`src/rtl/uart_tx_sched_pkg.sv`:
```
// Shared definitions for the UART TX request scheduler.
// Contents:
//   - Gray-coded FSM state constants. Adjacent transitions flip one bit.
//   - Default start-of-frame timeout, in clock cycles.
package uart_tx_sched_pkg;

  localparam logic [1:0] ST_IDLE      = 2'b00;
  localparam logic [1:0] ST_ISSUE     = 2'b01;
  localparam logic [1:0] ST_WAIT_BUSY = 2'b11;
  localparam logic [1:0] ST_WAIT_DONE = 2'b10;

  localparam int DEFAULT_BUSY_TIMEOUT = 16;

endpackage

```
`src/rtl/uart_tx_sched_rr_arbiter.sv`:
```
// Combinational round-robin arbiter.
// Ports:
//   req_i  - request vector, one bit per requester
//   ptr_i  - index of the highest-priority requester for this round
//   gnt_o  - one-hot grant, all zero when there is no request
//   idx_o  - encoded index of the granted requester
//   any_o  - at least one request is pending
module uart_tx_sched_rr_arbiter #(
  parameter int NUM_REQ = 4,
  parameter int IDX_W   = 2
) (
  input  logic [NUM_REQ-1:0] req_i,
  input  logic [IDX_W-1:0]   ptr_i,
  output logic [NUM_REQ-1:0] gnt_o,
  output logic [IDX_W-1:0]   idx_o,
  output logic               any_o
);

  // Requests at or above the pointer. If any exist, the lowest of them wins.
  // Otherwise the scan wraps, and the lowest request overall wins.
  logic [NUM_REQ-1:0] req_hi;
  logic [NUM_REQ-1:0] sel;

  genvar gi;
  generate
    for (gi = 0; gi < NUM_REQ; gi++) begin : g_mask
      assign req_hi[gi] = req_i[gi] & (gi >= int'(ptr_i));
    end
  endgenerate

  always_comb begin
    sel   = (|req_hi) ? req_hi : req_i;
    gnt_o = '0;
    idx_o = '0;
    // Scan downward so the lowest selected index is written last.
    for (int i = NUM_REQ - 1; i >= 0; i--) begin
      if (sel[i]) begin
        gnt_o    = '0;
        gnt_o[i] = 1'b1;
        idx_o    = IDX_W'(i);
      end
    end
  end

  assign any_o = |req_i;

endmodule

```
`src/rtl/uart_tx_sched.sv`:
```
// Round-robin scheduler that shares one UART TX datapath among NUM_REQ requesters.
// Operation:
//   - Picks a requester and latches its byte and parity configuration.
//   - Issues the frame with a one-cycle TX_DATA_VALID strobe.
//   - Follows TX_BUSY through the frame.
//   - Reports DONE to the owner, or ERR_TIMEOUT if TX never went busy.
// Ports:
//   CLK, RST          - clock, synchronous active-high reset
//   REQ               - per-requester request level, held until GNT
//   REQ_DATA          - packed bytes; requester i uses [i*DATA_WIDTH +: DATA_WIDTH]
//   REQ_PAR_EN/TYP    - per-requester parity enable and type (1 = odd)
//   GNT, DONE         - one-hot single-cycle pulses to the owning requester
//   ERR_TIMEOUT       - single-cycle pulse; TX_BUSY never rose after issue
//   ACTIVE_ID         - index of the current or most recent owner
//   SCHED_BUSY        - high whenever the scheduler is not idle
//   TX_P_DATA/PAR_*   - latched frame contents for the TX core
//   TX_DATA_VALID     - single-cycle issue strobe
//   TX_BUSY           - TX core busy flag
import uart_tx_sched_pkg::*;

module uart_tx_sched #(
  parameter int NUM_REQ      = 4,
  parameter int DATA_WIDTH   = 8,
  parameter int BUSY_TIMEOUT = DEFAULT_BUSY_TIMEOUT
) (
  input  logic                          CLK,
  input  logic                          RST,
  input  logic [NUM_REQ-1:0]            REQ,
  input  logic [NUM_REQ*DATA_WIDTH-1:0] REQ_DATA,
  input  logic [NUM_REQ-1:0]            REQ_PAR_EN,
  input  logic [NUM_REQ-1:0]            REQ_PAR_TYP,
  output logic [NUM_REQ-1:0]            GNT,
  output logic [NUM_REQ-1:0]            DONE,
  output logic                          ERR_TIMEOUT,
  output logic [$clog2(NUM_REQ)-1:0]    ACTIVE_ID,
  output logic                          SCHED_BUSY,
  output logic [DATA_WIDTH-1:0]         TX_P_DATA,
  output logic                          TX_PAR_EN,
  output logic                          TX_PAR_TYP,
  output logic                          TX_DATA_VALID,
  input  logic                          TX_BUSY
);

  localparam int IW = $clog2(NUM_REQ);
  localparam int CW = $clog2(BUSY_TIMEOUT + 1);

  logic [1:0]            state_q, state_d;
  logic [IW-1:0]         ptr_q, ptr_d;
  logic [IW-1:0]         active_id_q, active_id_d;
  logic [CW-1:0]         cnt_q, cnt_d;
  logic [DATA_WIDTH-1:0] tx_data_q, tx_data_d;
  logic                  tx_par_en_q, tx_par_en_d;
  logic                  tx_par_typ_q, tx_par_typ_d;
  logic                  valid_q, valid_d;
  logic [NUM_REQ-1:0]    gnt_q, gnt_d;
  logic [NUM_REQ-1:0]    done_q, done_d;
  logic                  err_q, err_d;

  // Unpack the requester bytes so the winner's byte can be selected by index.
  logic [DATA_WIDTH-1:0] req_byte [NUM_REQ];

  genvar gi;
  generate
    for (gi = 0; gi < NUM_REQ; gi++) begin : g_bytes
      assign req_byte[gi] = REQ_DATA[gi*DATA_WIDTH +: DATA_WIDTH];
    end
  endgenerate

  logic [NUM_REQ-1:0] arb_gnt;
  logic [IW-1:0]      arb_idx;
  logic               arb_any;

  uart_tx_sched_rr_arbiter #(
    .NUM_REQ (NUM_REQ),
    .IDX_W   (IW)
  ) u_arb (
    .req_i (REQ),
    .ptr_i (ptr_q),
    .gnt_o (arb_gnt),
    .idx_o (arb_idx),
    .any_o (arb_any)
  );

  // A busy TX in IDLE is a foreign or leftover frame, so it blocks arbitration.
  logic arb_fire;
  assign arb_fire = (state_q == ST_IDLE) && arb_any && !TX_BUSY;

  // Saturating increment. The timeout fires on the edge where the count
  // becomes BUSY_TIMEOUT-1, so ERR_TIMEOUT appears BUSY_TIMEOUT cycles after
  // the issue strobe.
  logic [CW-1:0] cnt_inc;
  logic          timeout_hit;
  assign cnt_inc     = (cnt_q == CW'(BUSY_TIMEOUT)) ? cnt_q : cnt_q + 1'b1;
  assign timeout_hit = !TX_BUSY && (cnt_inc == CW'(BUSY_TIMEOUT - 1));

  // State register.
  always_ff @(posedge CLK) begin
    if (RST) begin
      state_q <= ST_IDLE;
    end else begin
      state_q <= state_d;
    end
  end

  // Next-state logic.
  always_comb begin
    state_d = state_q;
    case (state_q)
      ST_IDLE:      if (arb_fire) state_d = ST_ISSUE;
      ST_ISSUE:     state_d = ST_WAIT_BUSY;
      ST_WAIT_BUSY: begin
        if (TX_BUSY)          state_d = ST_WAIT_DONE;
        else if (timeout_hit) state_d = ST_IDLE;
      end
      ST_WAIT_DONE: if (!TX_BUSY) state_d = ST_IDLE;
      default:      state_d = ST_IDLE;
    endcase
  end

  // Output and datapath next-values. Pulses are computed one edge early and
  // registered, so each one is visible in the cycle of the matching state.
  always_comb begin
    ptr_d        = ptr_q;
    active_id_d  = active_id_q;
    cnt_d        = cnt_q;
    tx_data_d    = tx_data_q;
    tx_par_en_d  = tx_par_en_q;
    tx_par_typ_d = tx_par_typ_q;
    valid_d      = 1'b0;
    gnt_d        = '0;
    done_d       = '0;
    err_d        = 1'b0;
    case (state_q)
      ST_IDLE: begin
        if (arb_fire) begin
          tx_data_d    = req_byte[arb_idx];
          tx_par_en_d  = REQ_PAR_EN[arb_idx];
          tx_par_typ_d = REQ_PAR_TYP[arb_idx];
          active_id_d  = arb_idx;
          ptr_d        = (arb_idx == IW'(NUM_REQ - 1)) ? '0 : arb_idx + 1'b1;
          valid_d      = 1'b1;
          gnt_d        = arb_gnt;
        end
      end
      ST_ISSUE: cnt_d = '0;
      ST_WAIT_BUSY: begin
        if (!TX_BUSY) begin
          cnt_d = cnt_inc;
          err_d = timeout_hit;
        end
      end
      ST_WAIT_DONE: begin
        if (!TX_BUSY) done_d[active_id_q] = 1'b1;
      end
      default: ;
    endcase
  end

  // Datapath and output registers.
  always_ff @(posedge CLK) begin
    if (RST) begin
      ptr_q        <= '0;
      active_id_q  <= '0;
      cnt_q        <= '0;
      tx_data_q    <= '0;
      tx_par_en_q  <= 1'b0;
      tx_par_typ_q <= 1'b0;
      valid_q      <= 1'b0;
      gnt_q        <= '0;
      done_q       <= '0;
      err_q        <= 1'b0;
    end else begin
      ptr_q        <= ptr_d;
      active_id_q  <= active_id_d;
      cnt_q        <= cnt_d;
      tx_data_q    <= tx_data_d;
      tx_par_en_q  <= tx_par_en_d;
      tx_par_typ_q <= tx_par_typ_d;
      valid_q      <= valid_d;
      gnt_q        <= gnt_d;
      done_q       <= done_d;
      err_q        <= err_d;
    end
  end

  assign GNT           = gnt_q;
  assign DONE          = done_q;
  assign ERR_TIMEOUT   = err_q;
  assign ACTIVE_ID     = active_id_q;
  assign SCHED_BUSY    = (state_q != ST_IDLE);
  assign TX_P_DATA     = tx_data_q;
  assign TX_PAR_EN     = tx_par_en_q;
  assign TX_PAR_TYP    = tx_par_typ_q;
  assign TX_DATA_VALID = valid_q;

endmodule
```
`config.mk`:
```
export PLATFORM = asap7
export DESIGN_NAME = uart_tx_sched
export DESIGN_NICKNAME = d
export VERILOG_FILES = /design/src/rtl/uart_tx_sched_pkg.sv /design/src/rtl/uart_tx_sched_rr_arbiter.sv /design/src/rtl/uart_tx_sched.sv
export SDC_FILE = /design/constraint.sdc
export NUM_CORES = 1
export LEC_CHECK = 0
export ABC_CLOCK_PERIOD_IN_PS = 168
export BUFFER_PORTS_ARGS = -buffer_cell BUFx3_ASAP7_75t_R
export CORE_MARGIN = 0.5
export CORE_UTILIZATION = 30
export CORNER = BC
export CTS_CLUSTER_SIZE = 40
export DETAILED_ROUTE_END_ITERATION = 16
export PLACE_DENSITY = 0.58
export SLEW_MARGIN = 25
export SYNTH_ARGS = -nofsm -noshare
export SYNTH_HDL_FRONTEND = slang
export SYNTH_SLANG_ARGS = --single-unit
```
`constraint.sdc`:
```
# times in ps, capacitances in fF
create_clock -name CLK -period 168 [get_ports CLK]
set_input_delay 16.8 -clock CLK [delete_from_list [all_inputs] [get_ports CLK]]
set_output_delay 16.8 -clock CLK [all_outputs]
set_load 5 [all_outputs]
```
# Word level (Yosys, flattened, before mapping)
# Index checks and enable logic that the tools add are counted.
[word_totals] elab_cells=89 ff_bits=31 in_bits=47 out_inout_bits=23
[classes] n_bitwise=8 reduce_logical=20 add_sub_neg=2 mux=28 n_lt_le_gt_ge=7 eq_ne=10
[ops] cell="$mux 2" count=10
[ops] cell="$bmux 8 s2" count=1
[ops] cell="$mux 8" count=2
[ops] cell="$reduce_or 4->1" count=3
[ops] cell="$mux 5" count=2
[ops] cell="$pmux 5 s2" count=1
[ops] cell="$reduce_or 3->1" count=3
[ops] cell="$pmux 2 s4" count=1
[ops] cell="$eq 2x2->1 const B" count=3
[ops] cell="$lt 2x3->1 const B" count=2
[ops] cell="$mux 3" count=2
[ops] cell="$ne 2x2->1 const B" count=3
[ops] cell="$reduce_or 6->1" count=1
[ops] cell="$add 5x1->5 const B" count=1
[ops] cell="$eq 5x4->1 const B" count=1
[ops] cell="$eq 5x5->1 const B" count=1
[ops] cell="$mux 1" count=5
[ops] cell="$reduce_or 5->1" count=1
[ops] cell="$bmux 1 s2" count=2
[ops] cell="$ge 1x2->1 const A" count=2
[ops] cell="$logic_and 1x1->1" count=4
[ops] cell="$mux 4" count=1
[ops] cell="$not 1->1" count=4
[ops] cell="$reduce_and 2->1" count=2
[ops] cell="14 further kinds" count=17

# Depth between registers and ports, before layout
# Gate-level depths: netlist of run 1.
[depth] word_depth=11 ltp_mapped=8 ltp_nobuf=6

# Modules after synthesis
# From an unflattened synthesis of run 1, not the netlist that was laid out.
[hier_totals] cells_unflattened=249 area_unflattened_um2=27.935
[modules_own_cells] module="uart_tx_sched" n_inst=1 cells_each=220 area_each_um2=24.815
[modules_own_cells] module="uart_tx_sched_rr_arbiter" n_inst=1 cells_each=29 area_each_um2=3.120

# Least setup slack after synthesis of run 1
# Ideal clock, no wire load.
[synth_timing] kind="register -> register" from="register ptr_q[1]" to="register tx_data_q[0] (netlist: TX_P_DATA[0])" stages_incl_launch_ff=8 arrival_time_ps=180.0 setup_ps=10.1 path_slack_ps=-22.1 period_less_slack_ps=190.1 t_required_ps=157.9 path_buffers=1 cell_sequence="DFFHQNx1 -> BUFx6f -> AND2x2 -> AO21x1 -> AOI221x1 -> AND2x2 -> OR4x1 -> OA211x2"
[synth_between] elab_chain_cells=11
[synth_lines] item="start, declared" line="uart_tx_sched.sv:48" rtl="logic [IW-1:0] ptr_q, ptr_d;"
[synth_lines] item="start signal, assigned" line="uart_tx_sched.sv:173" rtl="ptr_q <= ptr_d;"
[synth_lines] item="$ge 1x2->1 or $ge 2x2->1 (tied branches)" line="uart_tx_sched_rr_arbiter.sv:27" rtl="assign req_hi[gi] = req_i[gi] & (gi >= int'(ptr_i));"
[synth_lines] item="$and 1x1->1" line="uart_tx_sched_rr_arbiter.sv:27"
[synth_lines] item="$reduce_or 4->1" line="uart_tx_sched_rr_arbiter.sv:32" rtl="sel = (|req_hi) ? req_hi : req_i;"
[synth_lines] item="$mux 3 *" line="uart_tx_sched_rr_arbiter.sv:32"
[synth_lines] item="$mux 2 (2 in a row)" line="uart_tx_sched_rr_arbiter.sv:37" rtl="if (sel[i]) begin"
[synth_lines] item="$mux 2 *" line="uart_tx_sched_rr_arbiter.sv:37"
[synth_lines] item="$not 2->3 (not written as such) *" line="uart_tx_sched.sv:136" rtl="tx_data_d = req_byte[arb_idx];"
[synth_lines] item="$bmux 8 s2 *" line="uart_tx_sched.sv:136"
[synth_lines] item="$mux 8 (not written as such) * (2 in a row)" line="uart_tx_sched.sv:136"
[synth_lines] item="end signal, assigned" line="uart_tx_sched.sv:176" rtl="tx_data_q <= tx_data_d;"
[synth_lines] item="end, declared" line="uart_tx_sched.sv:51" rtl="logic [DATA_WIDTH-1:0] tx_data_q, tx_data_d;"
# Every way passes the cells marked *; elsewhere a longest branch is shown, timed or not. The select of a mux whose other input is x is not followed.
# A chain may end at the register's enable or synchronous reset.

# Worst setup path after layout of run 1
# Same ends and word-level chain as after synthesis.

==> results.toml, run 1 <==
[outcome]
violations = "negative setup slack"
status = "finished, violations left"

[sta]
finalWorstSetupSlack_ps = -20.2
max_freq_mhz = 5310
finalHoldViolCount = 0
slew_viol_final = 0
finalSetupViolCount = 12
timing.final.crit_period_ps = 188
holdWs_ps = 2.97
fin_skew_ps = 3.66
rsz0062_at_grt = "yes"
max_slew_margin_pct = 85.4
fin_crit_sh_pct = 112
worstMarginPinSlew_ps = 46.8

[cts]
h-tree-depth = 2
clk_latency_ps = 38
clkTransAtPathRegs_ps = 24
clockRootBuffer = "BUFx2"
cts_tree = "done"
cts_sinks = 31
clk_path_buf_depth = 2
numCtsBuffers = 5

[critical_path]
crit_required_ps = 205
critPathMaxFanout = 8
arrival_ps = 225
cp-start-kind = "register"
critPathKind = "reg2reg"
crit_path_end_kind = "register"

[die]
dieWidth_um = 10.4
initial_core_util_pct = 30.9
io_pins = 70
rows = 34
die-area_um2 = 108
die_y_um = 10.4
core_um2 = 85.3

[yosys]
synthTopCellsByArea = "DFFHQNx1 34%, AND2x2 8.3%, AO21x1 8.0%"
synthesis.nets = 272
syn_area_um2 = 26.4
synth_top_area_share_pct = 34.3
yosys.cell_types.count = 29
netlist_instances = 225
syn_area_per_cell_um2 = 0.117
yosys.area.top_type = "DFFHQNx1"
ys_seq_area_share_pct = 34.3
ys_ff_latch = 31
ys_warn_count = 1

[grt]
grt_pass1_wl_um = 933
grt_usage_pct = 6.64
grt_pass1_vias = 2237
grt_max_degree = 17
grt_remaining_overflow = 0

[route]
vias_per_cell = 5.92
drt-total-wl_um = 563
vias = 2326
wl_per_cell_um = 1.43
antenna_left = 0
firstDrtPassIters = 3
dr.first_iter.drc_count = 57
drc = 0

[placed_design]
postPlaceCellArea_um2 = 36.2
dp_hpwl_um = 455
io_buffers = 69
dp_slack_ps = -24.6
dp.cells = 378
place.gp.congestion = 0.508

[power_and_ir_drop]
powerDensity_mw_per_mm2 = 23400
fin_total_pwr_w = 0.000888
ir_drop_mv = 4.89
cellLeakagePower_nw = 25.1

[layout]
antenna_cells = 0
layout.cells.non_filler = 393
area_growth_pct = 43.6
drive_gt1_share_pct = 50.8
nets = 371
final_cell_area_um2 = 37.9

[worst_hold_path]
hold_path.class = "in2reg"

[job]
timing.max_cap.violations = 0
[cell usage after synthesis]
master / n
OR4x1: 9
NAND2x1: 6
AO221x1: 9
OAI22x1: 1
AOI221x1: 1
AO21x1: 24
AND2x2: 25
NAND3x1: 1
AND3x1: 17
BUFx6f: 6
OR2x2: 1
DFFHQNx1: 31
AO22x1: 2
INVx2: 1
INVx1: 38
AO32x1: 1
AOI21x1: 1
NOR2x1: 9
OAI21x1: 2
AND4x1: 5
OA21x2: 13
AND2x4: 1
BUFx3: 1
OA211x2: 4
AOI211x1: 1
OR5x1: 2
OR3x1: 7
AO221x2: 1
BUFx2: 5
[cell usage in the layout (no fill, tap or decap), types with 2 or more instances in the layout]
cell,synthesis,final
AND2x2,25,17
BUFx3,1,95
AND3x1,17,15
AND4x1,5,5
AND2x4,1,9
AND3x2,0,2
INVx1,38,38
NAND2x2,0,2
NAND2x1,6,4
OR4x1,9,9
AO21x1,24,23
BUFx2,5,8
DFFHQNx1,31,30
NOR2x1,9,9
OR5x1,2,2
OAI21x1,2,2
OA211x2,4,4
BUFx6f,6,6
AO221x1,9,9
OA21x2,13,13
OR3x1,7,7
[cell type report]
| cell class | count | area (um2) |
|---|---|---|
| Sequential cell | 31 | 9.05 |
| Multi-Input combinational cell | 143 | 14.9 |
| Inverter | 39 | 1.72 |
| Timing Repair Buffer | 104 | 9.40 |
| Tap cell | 68 | 1.98 |
| Clock inverter | 1 | 0.0729 |
| Clock buffer | 7 | 0.714 |
| Fill cell | 469 | 47.4 |
[through the flow]
| stage | utilization (%) | setup TNS (ps) |
|---|---|---|
| CTS | 44.3 | -156 |
| finish | 44.4 | -156 |
| detailed placement | 42.5 | -230 |
| global placement | 42.5 | -201 |
| floorplan | - | -136 |
| global route | 44.4 | -238 |
[cell families after synthesis]
| kind of cell | count (synthesis) | synth area share (%) |
|---|---|---|
| buffers and inverters | 51 | 11.6 |
| DFF | 31 | 34.3 |
| and+or+nand+nor | 83 | 29.0 |
| AOI/OAI and AO/OA | 60 | 25.1 |
[repair_timing]
item / in CTS / in global routing
setup buffers: 4 / 0
endpoints found under the setup margin: 13 / 15
pin swaps: 5 / 1
hold endpoints to repair: 10 / 0
hold buffers: 3 / 0
resized for setup: 3 / 2
[registers in the layout, indices dropped and copies added (netlist names)]
| name | count |
|---|---|
| ERR_TIMEOUT | 1 |
| GNT | 4 |
| DONE | 4 |
| TX_P_DATA | 8 |
| cnt_q | 5 |
| state_q | 2 |
| TX_PAR_TYP | 1 |
| ACTIVE_ID | 2 |
| TX_DATA_VALID | 1 |
| ptr_q | 2 |
| TX_PAR_EN | 1 |
[worst max-delay path, stage by stage (launching register included)]
cell	delay, ps
DFFHQNx1	40
BUFx6f	17
AND2x2	15
OA21x2	17
AO221x2	29
AND2x2	16
OR4x1	24
OA211x2	27
[metal layers]
metal / vias up / routed length [um] / global-route usage (%) / part of all wire (%)
M2: 1168 / 208 / 13.3 / 37
M1: 972 / - / - / -
M5: 0 / 35 / 2.98 / 6.2
M6: 0 / 0 / 0 / 0
M3: 130 / 277 / 13.6 / 49
M7: - / 0 / 0 / 0
M4: 56 / 41 / 2.35 / 7.3
[report_power, final]
part	internal, W	total, W	switching [W]
Clock	0.0000974	0.000199	0.000101
Sequential	0.000313	0.000324	0.0000105
Combinational	0.000196	0.000365	0.000168
[final timing paths]
check          startpoint      endpoint  slack [ps]  cells past startpoint
min reg2reg  ACTIVE_ID[0]       DONE[0]          42                      1
max              ptr_q[1]  TX_P_DATA[0]         -20                      7
min                REQ[2]        GNT[2]           3                      3
max reg2reg      ptr_q[1]  TX_P_DATA[0]         -20                      7
Note: power is estimated with default switching activity, not from simulation.
==> inputs of run 2 (changes only) <==
--- a/config.mk
+++ b/config.mk
@@ -12,7 +12,7 @@
 export CORNER = BC
 export CTS_CLUSTER_SIZE = 40
 export DETAILED_ROUTE_END_ITERATION = 16
-export PLACE_DENSITY = 0.58
+export PLACE_DENSITY = 0.52
 export SLEW_MARGIN = 25
 export SYNTH_ARGS = -nofsm -noshare
 export SYNTH_HDL_FRONTEND = slang
==> run 2 against run 1 <==
Non-clock buffer count grew 2. Critical path type unchanged. Combinational power grew 3%. The flow still finishes with violations (negative setup slack). Register-to-register slack is essentially flat. Final cell count grew 0.51%. Sequential cell count is the same. Total power grew 1.2%. Sequential power is essentially flat. Clock power is essentially flat. Maximum frequency is essentially flat. Utilization grew 0.46 points. Worst hold slack lost 0.84 ps. Worst setup slack gained 0.051 ps. Largest power group unchanged.
==> results.toml, run 2 (synthesis gave the netlist of run 1 again) <==
[outcome]
status = "finished, violations left"
violations = "negative setup slack"

[cts]
cts_sinks = 31
clockRootBuffer = "BUFx2"
cts_tree = "done"
clk_path_buf_depth = 2
clk_latency_ps = 37
clkTransAtPathRegs_ps = 23
h-tree-depth = 2
numCtsBuffers = 5

[critical_path]
r2r_start = "ptr_q[1]"
r2r_cells = 7
arrival_ps = 224
crit_slowest_cell = "DFFHQNx1"
path_cells = "BUFx6f > AND2x2 > OA21x2 > AO221x2 > AND2x2 > OR4x1 > OA211x2"
crit_required_ps = 204
critPathMaxFanout = 7
cpPeakStageDelay_ps = 40
cp.depth = 7
cp-endpoint = "TX_P_DATA[0]"
crit_family = "compound AO/OA/AOI/OAI gates"
crit_path_end_kind = "register"
critPathKind = "reg2reg"
crit_start = "ptr_q[1]"
r2r-end = "TX_P_DATA[0]"
cp_common_cell = "AND2x2"
cp_num_buf_inv = 1
cp-start-kind = "register"
reg2reg_slack_ps = -20

[layout]
final_common_cell = "BUFx3"
multi_input_area_um2 = 14.9
drive_gt1_share_pct = 50.8
seq_area_um2 = 9.05
antenna_cells = 0
nets = 373
largest_reg_flops = 8
fill_cells = 471
final_util_pct = 44.9
mostFrequentLayoutCells = "93 x BUFx3, 38 x INVx1, 30 x DFFHQNx1"
area_growth_pct = 45.1

[route]
wl_m2_um = 226
drc = 0
drt-total-wl_um = 577
wl_per_cell_um = 1.46
wl_m3_um = 280
firstDrtPassIters = 4
vias = 2324
wl_m4_um = 30
dr.first_iter.drc_count = 26
antenna_left = 0
vias_per_cell = 5.88

[sta]
finalWorstSetupSlack_ps = -20.2
max_slew_margin_pct = 85.8
rsz0062_at_grt = "yes"
fin_skew_ps = 3.33
worstMarginPinSlew_ps = 45.4
finalSetupViolCount = 14
finalSetupTns_ps = -159
timing.final.crit_period_ps = 188
finalHoldViolCount = 0
max_freq_mhz = 5310
holdWs_ps = 2.13
fin_crit_sh_pct = 112
slew_viol_final = 0

[grt]
grt_max_degree = 15
grt_pass1_vias = 2266
grt_pass1_wl_um = 964
grt_usage_pct = 6.81
grt_remaining_overflow = 0

[die]
core_um2 = 85.3
die-area_um2 = 108
rows = 34
die_y_um = 10.4
initial_core_util_pct = 30.9
io_pins = 70
dieWidth_um = 10.4

[power_and_ir_drop]
cellLeakagePower_nw = 25.6
powerDensity_mw_per_mm2 = 23500
fin_total_pwr_w = 0.000898
ir_drop_mv = 4.54

[placed_design]
place.gp.congestion = 0.509
dp_hpwl_um = 461
io_buffers = 69

[job]
timing.max_cap.violations = 0

[worst_hold_path]
hold_path.class = "in2reg"
## run 2: changes by cell type in the layout (fill, tap and decap cells not counted), sizes merged
cell | previous run | this run
BUF | 111 | 114
INV | 40 | 39
## run 2: layout make-up
class,count,area share (%)
Inverter,39,4.50
Multi-Input combinational cell,143,38.9
Clock buffer,8,2.06
Timing Repair Buffer,106,25.6
Sequential cell,31,23.7
Tap cell,68,5.18
## run 2: how the worst min path moves through the flow
stage	start	endpoint	depth (start not counted)
detailed placement	REQ[1]	GNT[1]	2
floorplan	REQ[1]	GNT[1]	1
global placement	REQ[1]	GNT[1]	2
finish	REQ[2]	GNT[2]	3
CTS	REQ[2]	GNT[2]	3
global route	REQ[2]	GNT[2]	3
## run 2: worst register-to-register path, stage delays in order (launching register included)
cell      delay [ps]
DFFHQNx1          40
BUFx6f            17
AND2x2            16
OA21x2            17
AO221x2           31
AND2x2            17
OR4x1             24
OA211x2           25
## run 2: layer usage
metal / global-route usage (%) / vias up
M4: 1.94 / 59
M2: 14.3 / 1178
M5: 3.17 / 2
M1: - / 976
M3: 13.7 / 109
M7: 0 / -
M6: 0 / 0
## run 2: power by group
| group | switching (W) | total [W] | internal (W) | leakage (nW) |
|---|---|---|---|---|
| Clock | 0.0000956 | 0.000197 | 0.000102 | 0.576 |
| Sequential | 0.0000104 | 0.000324 | 0.000313 | 5.11 |
| Combinational | 0.000172 | 0.000377 | 0.000205 | 19.9 |
## run 2: stage by stage
stage	instances	setup WS, ps	area (um2)
CTS	393	-20.1	38.0
detailed placement	377	-24.4	36.3
global route	395	-24.0	38.3
global placement	377	-23.4	36.3
floorplan	225	-21.2	27.0
finish	395	-20.2	38.3
## run 2: repair_timing
item                       in CTS  in global routing
gates resized for setup         3                  1
setup endpoints to repair      14                 15
hold buffers                    3                  0
setup buffers                   6                  2
hold endpoints to repair        2                  0
pin swaps                       7                  3
==> inputs of run 3 (changes only) <==
--- a/config.mk
+++ b/config.mk
@@ -13,6 +13,8 @@
 export CTS_CLUSTER_SIZE = 40
 export DETAILED_ROUTE_END_ITERATION = 16
 export PLACE_DENSITY = 0.52
+export REMOVE_ABC_BUFFERS = 1
+export SETUP_SLACK_MARGIN = 2.0
 export SLEW_MARGIN = 25
 export SYNTH_ARGS = -nofsm -noshare
 export SYNTH_HDL_FRONTEND = slang
==> run 3 against run 2 <==
The run still ends with negative setup slack unresolved. Critical endpoint unchanged. Via count down 2.9%. Clock power hardly changed. Final cell count down 0.25%. Sequential power barely moved. Sequential share of layout area up 0.46 points. Register-to-register slack hardly changed. Maximum frequency down 0.41%.
==> results.toml, run 3 (synthesis gave the netlist of run 1 again) <==
[route]
drc = 0
drt-total-wl_um = 588
antenna_left = 0
wl_per_cell_um = 1.49
vias_per_cell = 5.73
firstDrtPassIters = 3
dr.first_iter.drc_count = 50
vias = 2257

[outcome]
violations = "negative setup slack"
status = "finished, violations left"

[worst_hold_path]
min_to = "cnt_q[4]"
hold_path.class = "in2reg"
holdPathStages = 3
min_from = "RST"

[power_and_ir_drop]
powerDensity_mw_per_mm2 = 23500
cellLeakagePower_nw = 24.8
ir_drop_mv = 4.60

[sta]
max_freq_mhz = 5290
slew_viol_final = 0
timing.final.crit_period_ps = 189
finalSetupViolCount = 15
fin_skew_ps = 3.83
finalSetupTns_ps = -189
rsz0062_at_grt = "yes"
worstMarginPinSlew_ps = 57.1
fin_crit_sh_pct = 112
finalWorstSetupSlack_ps = -21.0
max_slew_margin_pct = 82.2
finalHoldViolCount = 0

[critical_path]
reg2reg_slack_ps = -21
arrival_ps = 228
path_cells = "BUFx3 > OA211x2 > OAI21x1 > BUFx3 > OR4x1 > AND3x1 > OA211x2"
critPathKind = "reg2reg"
critPathMaxFanout = 6
crit_path_end_kind = "register"
r2r_start = "ptr_q[1]"
cpPeakStageDelay_ps = 52
r2r_cells = 7
crit_required_ps = 207
r2r-end = "TX_P_DATA[0]"
cp-start-kind = "register"
crit_slowest_cell = "DFFHQNx2"

[die]
io_pins = 70
dieWidth_um = 10.4
core_um2 = 85.3
die_y_um = 10.4
initial_core_util_pct = 30.9
rows = 34
die-area_um2 = 108

[layout]
mostFrequentLayoutCells = "95 x BUFx3, 37 x INVx1, 30 x DFFHQNx1"
area_growth_pct = 42.4
antenna_cells = 0
final_common_cell = "BUFx3"
final_util_pct = 44.0
nets = 372
fill_cells = 485
largest_reg_flops = 8
drive_gt1_share_pct = 50.3

[grt]
grt_pass1_wl_um = 955
grt_pass1_vias = 2213
grt_usage_pct = 6.79
grt_remaining_overflow = 0
grt_max_degree = 16

[cts]
cts_sinks = 31
clk_path_buf_depth = 2
clk_latency_ps = 38
clockRootBuffer = "BUFx2"
numCtsBuffers = 5
h-tree-depth = 2
clkTransAtPathRegs_ps = 24
cts_tree = "done"

[placed_design]
place.gp.congestion = 0.544
dp_slack_ps = -33.0
dp_hpwl_um = 445
io_buffers = 69

[job]
timing.max_cap.violations = 0
run 3: cell count changes in the layout (fill, tap and decap cells not counted), moves of 2 or more:
cell     before  now
BUFx2         9    7
NAND2x2       2    0
INVx3         0    2
BUFx3        93   95
AND2x2       17   24
BUFx6f       10    7
AND2x4        9    2
NAND2x1       4    6
run 3: worst max path at each step:
stage                     slack (ps)      from            to
after floorplan                  -30  ptr_q[1]  TX_P_DATA[0]
after global placement           -32  ptr_q[1]     TX_PAR_EN
after detailed placement         -33  ptr_q[1]  TX_P_DATA[0]
after CTS                        -23  ptr_q[1]  TX_P_DATA[0]
after global routing             -25  ptr_q[1]    TX_PAR_TYP
final                            -21  ptr_q[1]  TX_P_DATA[0]
run 3: stage by stage:
stage	cell area, um2	total power [W]	std cells	hold WS, ps
detailed placement	35.7	0.000670	378	40.3
finish	37.5	0.000882	394	2.72
CTS	37.4	0.000886	393	2.08
floorplan	25.0	0.000542	213	11.5
global placement	35.7	0.000670	378	40.5
global route	37.5	0.000910	394	1.00
run 3: per-layer routing:
layer,vias to the layer above,GRT usage (%),wire [um]
M1,976,-,-
M2,1137,14.5,243
M3,119,12.8,262
M4,25,4.44,67
M5,0,1.47,14
M6,0,0,0
M7,-,0,0
run 3: cell type report:
class | instances | area (um2) | area share (%)
multi-input cells | 144 | 14.5 | 38.6
repair buffers | 104 | 9.48 | 25.3
clock buffers | 7 | 0.714 | 1.90
clock inverters | 1 | 0.0729 | 0.194
well taps | 68 | 1.98 | 5.28
inverters | 39 | 1.75 | 4.66
flip-flops and latches | 31 | 9.05 | 24.1
run 3: what timing repair did:
action,in CTS,in global routing
gates cloned,1,0
endpoints found under the setup margin,15,16
hold buffers,2,0
setup buffers,4,1
endpoints found under the hold margin,2,0
pin swaps,12,3
gates resized for setup,7,2
run 3: power by group:
group | switching (W) | internal (W) | leakage, nW
sequential | 0.0000120 | 0.000313 | 5.11
combinational | 0.000166 | 0.000190 | 19.1
clock | 0.000103 | 0.0000974 | 0.582
total | 0.000281 | 0.000601 | 24.8
run 3: critical path, delay by kind of cell (launching register included):
family | cells | cell delay [ps]
buffers and inverters | 2 | 36
AO/OA/AOI/OAI | 3 | 64
flip-flops | 1 | 52
AND/OR/NAND/NOR | 2 | 38
